--- src/rtl/cache_pkg.sv ---
// Shared types for the cache request arbiter: op encoding, FSM states,
// and the default datapath widths.
package cache_pkg;

  localparam int DATA_WIDTH_DEF = 32;
  localparam int ADDR_WIDTH_DEF = 10;

  typedef enum logic {
    READ  = 1'b0,
    WRITE = 1'b1
  } op_e;

  typedef enum logic [1:0] {
    IDLE  = 2'd0,
    ISSUE = 2'd1,
    WAIT  = 2'd2
  } arb_state_e;

endpackage

--- src/rtl/cache_req_arbiter_rr_pick.sv ---
// Round-robin selector: first asserted valid strictly after 'last', with wrap,
// returned as a one-hot grant (all zero when nothing is valid).
module rr_pick #(
  parameter int N  = 2,
  parameter int IW = $clog2(N)
) (
  input  logic [N-1:0]  valid,
  input  logic [IW-1:0] last,
  output logic [N-1:0]  grant
);

  logic [IW-1:0] pos;
  logic          found;

  always_comb begin
    grant = '0;
    found = 1'b0;
    pos   = '0;
    for (int k = 1; k <= N; k++) begin
      pos = IW'((int'(last) + k) % N);
      if (!found && valid[pos]) begin
        grant[pos] = 1'b1;
        found      = 1'b1;
      end
    end
  end

endmodule

--- src/rtl/cache_req_arbiter.sv ---
// Round-robin arbiter funnelling N requesters onto one cache port with a single
// outstanding transaction, per-transaction timeout and one-cycle response pulses.
module cache_req_arbiter
  import cache_pkg::*;
#(
  parameter int DATA_WIDTH = DATA_WIDTH_DEF,
  parameter int ADDR_WIDTH = ADDR_WIDTH_DEF,
  parameter int N_REQ      = 2,
  parameter int TIMEOUT    = 64
) (
  input  logic                        clk,
  input  logic                        reset,
  input  logic [N_REQ-1:0]            req_valid,
  output logic [N_REQ-1:0]            req_ready,
  input  logic [N_REQ-1:0]            req_rw,
  input  logic [N_REQ*ADDR_WIDTH-1:0] req_addr,
  input  logic [N_REQ*DATA_WIDTH-1:0] req_wdata,
  output logic [N_REQ-1:0]            resp_valid,
  output logic                        resp_err,
  output logic [DATA_WIDTH-1:0]       resp_rdata,
  output logic                        c_req_valid,
  input  logic                        c_req_ready,
  output logic                        c_rw,
  output logic [ADDR_WIDTH-1:0]       c_addr,
  output logic [DATA_WIDTH-1:0]       c_wdata,
  input  logic                        c_resp_valid,
  input  logic [DATA_WIDTH-1:0]       c_rdata,
  output logic                        busy
);

  localparam int IW = $clog2(N_REQ);
  localparam int CW = $clog2(TIMEOUT) + 1;

  arb_state_e            state, state_nxt;
  logic [IW-1:0]         last_grant, grant, win_idx;
  logic [N_REQ-1:0]      win;
  op_e                   rw_q;
  logic [ADDR_WIDTH-1:0] addr_q;
  logic [DATA_WIDTH-1:0] wdata_q;
  logic [CW-1:0]         cnt;
  logic                  accept, tmo, done_ok, done_to;

  rr_pick #(.N(N_REQ), .IW(IW)) u_pick (
    .valid (req_valid),
    .last  (last_grant),
    .grant (win)
  );

  always_comb begin
    win_idx = '0;
    for (int i = 0; i < N_REQ; i++)
      if (win[i]) win_idx = IW'(i);
  end

  assign req_ready   = (state == IDLE) ? win : '0;
  assign accept      = |(req_valid & req_ready);
  assign tmo         = (cnt == CW'(TIMEOUT - 1));
  assign c_req_valid = (state == ISSUE);
  assign c_rw        = rw_q;
  assign c_addr      = addr_q;
  assign c_wdata     = wdata_q;
  assign busy        = (state != IDLE);

  // A completion in the timeout cycle wins over the timeout.
  always_comb begin
    state_nxt = state;
    done_ok   = 1'b0;
    done_to   = 1'b0;
    case (state)
      IDLE:  if (accept) state_nxt = ISSUE;
      ISSUE: begin
        if (tmo) begin
          done_to   = 1'b1;
          state_nxt = IDLE;
        end else if (c_req_ready) begin
          state_nxt = WAIT;
        end
      end
      WAIT: begin
        if (c_resp_valid) begin
          done_ok   = 1'b1;
          state_nxt = IDLE;
        end else if (tmo) begin
          done_to   = 1'b1;
          state_nxt = IDLE;
        end
      end
      default: state_nxt = IDLE;
    endcase
  end

  always_ff @(posedge clk or posedge reset) begin
    if (reset) begin
      state      <= IDLE;
      last_grant <= IW'(N_REQ - 1);
      grant      <= '0;
      cnt        <= '0;
      resp_valid <= '0;
      resp_err   <= 1'b0;
      resp_rdata <= '0;
    end else begin
      state      <= state_nxt;
      resp_valid <= '0;
      resp_err   <= 1'b0;
      resp_rdata <= '0;
      if (accept) begin
        grant <= win_idx;
        cnt   <= '0;
      end else if (state != IDLE) begin
        cnt <= cnt + 1'b1;
      end
      if (done_ok) begin
        resp_valid <= N_REQ'(1) << grant;
        resp_rdata <= (rw_q == WRITE) ? '0 : c_rdata;
        last_grant <= grant;
      end else if (done_to) begin
        resp_valid <= N_REQ'(1) << grant;
        resp_err   <= 1'b1;
        last_grant <= grant;
      end
    end
  end

  // Request payload is only meaningful while a transaction is held.
  always_ff @(posedge clk) begin
    if (accept) begin
      rw_q    <= op_e'(req_rw[win_idx]);
      addr_q  <= req_addr[int'(win_idx)*ADDR_WIDTH +: ADDR_WIDTH];
      wdata_q <= req_wdata[int'(win_idx)*DATA_WIDTH +: DATA_WIDTH];
    end
  end

endmodule

--- config.mk ---
export PLATFORM = asap7
export DESIGN_NAME = cache_req_arbiter
export DESIGN_NICKNAME = d
export VERILOG_FILES = /design/src/rtl/cache_pkg.sv /design/src/rtl/cache_req_arbiter_rr_pick.sv /design/src/rtl/cache_req_arbiter.sv
export SDC_FILE = /design/constraint.sdc
export NUM_CORES = 1
export LEC_CHECK = 0
export ABC_AREA = 0
export BUFFER_PORTS_ARGS = -buffer_cell BUFx2_ASAP7_75t_R
export CAP_MARGIN = 10
export CORE_MARGIN = 1
export CORE_UTILIZATION = 49
export CORNER = TC
export CTS_CLUSTER_SIZE = 20
export DETAILED_ROUTE_END_ITERATION = 12
export PLACE_DENSITY = 0.91
export SLEW_MARGIN = 20
export SYNTH_ARGS = -nofsm -noshare
export SYNTH_HDL_FRONTEND = slang
export SYNTH_SLANG_ARGS = --single-unit
--- constraint.sdc ---
# times in ps, capacitances in fF
create_clock -name clk -period 285 [get_ports clk]
set_clock_uncertainty 20 [all_clocks]
set_input_delay 28.5 -clock clk [delete_from_list [all_inputs] [get_ports clk]]
set_output_delay 28.5 -clock clk [all_outputs]
set_load 0.5 [all_outputs]
==> summary.txt <==
Drt
  – DRC: 0
  – Drt initial violations: 190
  – Vias: 6609
  – First-pass detailed-route iteration total: 4
  – Final WL: 2270 um
  – Avg WL per Cell: 2.18 um
  – Final ANT Viol Nets: 0
  – Via/cell ratio: 6.34

Global routing
  – Number of global-route vias before repair: 5624
  – First-pass GRT wire length: 2730 um
  – GRT Total Usage: 12.7%
  – GRT overflow: 0
  – Largest net degree at the start of global routing: 46

Logic synthesis
  – Avg Cell Area, Syn: 0.131 sq um
  – Synth top area cells: DFFASRHQNx1, DFFHQNx1, INVx1
  – Register area share after synthesis: 51.5%
  – Area leader, netlist: DFFASRHQNx1
  – Mapped Area: 58.2 sq um
  – Syn. warnings: 1
  – Distinct cells, synth: 22
  – Number of synthesized register bits: 89
  – Cell count after synthesis: 444
  – Yosys top cell area share: 29.9%

Run
  – Max-cap violations: 0

Critical path
  – Worst setup path start: state[0]
  – Critical path capture point type: flip-flop
  – Worst path cell trace: AND2x4 -> OA21x2 -> BUFx4f -> OA211x2 -> AOI21x1 -> BUFx2
  – R2R Path End: c_wdata[8]
  – Data arrival, critical path: 328 ps
  – Critical Path Start Type: flip-flop
  – Crit Path Max Fanout: 31
  – R2r startpoint: state[0]
  – Worst-case reg-to-reg path depth: 6
  – Worst EP required: 320 ps
  – Kind of critical path: reg -> reg
  – R2R setup slack: -8 ps
  – Critical Path Max Stage Delay: 75 ps
  – Slowest CP cell: DFFASRHQNx1

CTS
  – CTS tree: done
  – Register clock-pin slew on the reported worst setup and hold paths: 31 ps
  – Root buf cell: BUFx4
  – Clock Sinks: 89
  – Clock buffer count from CTS: 9
  – Clock tree buffer depth: 2
  – Skew-Pair Late Insertion Delay: 66 ps
  – H-tree levels: 3

Floorplanning
  – Die area: 166 sq um
  – # rows: 40
  – Die W: 12.9 um
  – Initial Utilization: 49.7%
  – Core region area: 117 sq um
  – I/O pin cnt: 206
  – Die height: 12.9 um

Place
  – DP HPWL: 1080 um
  – Input/output buffers: 205
  – GPL Wtd Cong: 0.546
  – Setup WS pre-CTS: 6.91 ps

Worst hold path
  – Min-delay src: req_wdata[23]
  – Hold crit path type: in -> reg
  – Worst Hold End: c_wdata[23]
  – Worst hold path depth: 5

Power and ir drop
  – Leak: 0.0800 uW
  – Cell area power density: 16800 nW/um^2
  – Max VDD drop: 7.41 mV

Timing
  – Final Setup Violations: 14
  – Min Hold Slack: -2.09 ps
  – Final Worst Setup Slack: -8.36 ps
  – Setup TNS: -32.4 ps
  – Final min period: 293 ps
  – Slew HR: 64.9%
  – Slew @ Worst Pin: 112 ps
  – Unrepaired setup endpoints after global routing: true
  – Crit share post-route: 103%
  – Final Hold Viols: 2
  – Slew Viols, Final: 0
  – FMAX: 3410 MHz

Cells and area
  – # diodes: 0
  – Final net count: 1082
  – Area Growth Syn to Fin: 70.3%
  – Utilization after layout: 84.6%
  – Fillcell total: 336
  – Share of layout cells above drive strength 1: 58.2%

Status
  – Failing checks: hold timing, setup timing
  – Status: complete, but fails checks
## repair_timing
item                                    4_1_cts  5_1_grt
resized for setup                             2        7
pin swaps                                     1        2
endpoints found under the hold margin       112       37
hold buffers                                158      100
cloned                                        1        1
setup buffers                                 2        0
endpoints found under the setup margin        2       14
## critical path: cells and delay by family, from the launching register on
| family | cells | cell delay, ps |
|---|---|---|
| AO/OA/AOI/OAI | 3 | 92 |
| buffers and inverters | 2 | 52 |
| flip-flops | 1 | 75 |
| AND/OR/NAND/NOR | 1 | 33 |
## flip-flops by register name, indices dropped and copies added (netlist names)
| signal | cells |
|---|---|
| c_rw | 1 |
| c_wdata | 32 |
| last_grant | 1 |
| cnt | 7 |
| c_addr | 10 |
| resp_err | 1 |
| state | 2 |
| resp_valid | 2 |
| resp_rdata | 32 |
| grant | 1 |
## power breakdown
group	internal [uW]	switching [uW]	total, uW
combinational	427	395	822
clock	95.8	139	235
sequential	506	99.5	606
total	1030	633	1660
## layer usage
| layer | track usage [%] | part of all wire [%] | wire length, um | up-vias |
|---|---|---|---|---|
| M1 | - | - | - | 2352 |
| M2 | 24.8 | 29 | 656 | 3389 |
| M3 | 27.1 | 50 | 1140 | 739 |
| M4 | 6.49 | 15 | 350 | 129 |
| M5 | 4.07 | 5.6 | 128 | 0 |
| M6 | 0 | 0 | 0 | 0 |
| M7 | 0 | 0 | 0 | - |
## through the flow
| step | power, uW | std cells | instance area, sq um |
|---|---|---|---|
| final | 1660 | 1043 | 99.2 |
| after floorplan | 1010 | 489 | 60.2 |
| after CTS | 1540 | 942 | 91.3 |
| after detailed placement | 1230 | 765 | 77.4 |
| after global placement | 1210 | 765 | 77.4 |
| after global routing | 1700 | 1043 | 99.2 |
## cell families (layout without fill, tap and decap cells)
logic type                count (synthesis)  after routing  synth area share [%]
buffers and inverters                   154            628                  12.8
other                                     1             46                0.0751
DFF                                      89             89                  51.5
AOI/OAI and AO/OA                        99             99                  19.9
xor gates and xnor gates                  3              3                 0.826
and+or+nand+nor                          98             98                  14.9
## cells in the mapped netlist, drive strengths merged
cell type,n
NOR2,3
OR3,4
DFFASRHQN,46
AOI21,45
OR4,2
BUF,25
INV,129
AOI211,1
NAND2,45
AND2,5
OAI22,1
XOR2,3
OR2,1
AND3,38
OAI21,6
OA21,3
OA211,43
TIEHI,1
DFFHQN,43
## how the worst max path moves through the flow
| stage | end | cells past startpoint | slack [ps] |
|---|---|---|---|
| global route | c_wdata[8] | 6 | -10 |
| detailed placement | c_wdata[7] | 5 | 7 |
| CTS | c_wdata[18] | 6 | 3 |
| floorplan | last_grant | 5 | 22 |
| global placement | c_wdata[16] | 5 | 11 |
| finish | c_wdata[8] | 6 | -8 |
## cell type report
class | instances | area [sq um] | share of cell area [%]
flip-flops and latches | 89 | 30.0 | 30.2
well taps | 80 | 2.33 | 2.35
tie cells | 46 | 2.01 | 2.03
multi-input cells | 200 | 21.0 | 21.1
repair buffers | 483 | 36.2 | 36.5
inverters | 129 | 5.67 | 5.72
clock inverters | 4 | 0.627 | 0.632
clock buffers | 12 | 1.37 | 1.38
## layout by cell type (no fill, tap or decap), drive strengths merged
cell type  count
CKINVDC        1
OAI21          6
AND2           5
XOR2           3
INV          132
OA21           3
DFFHQN        43
OA211         43
OR2            1
OR3            4
AND3          38
BUF          495
AOI211         1
DFFASRHQN     46
AOI21         45
NOR2           3
TIEHI         46
OR4            2
NAND2         45
OAI22          1
(Power assumes the default switching activity.)
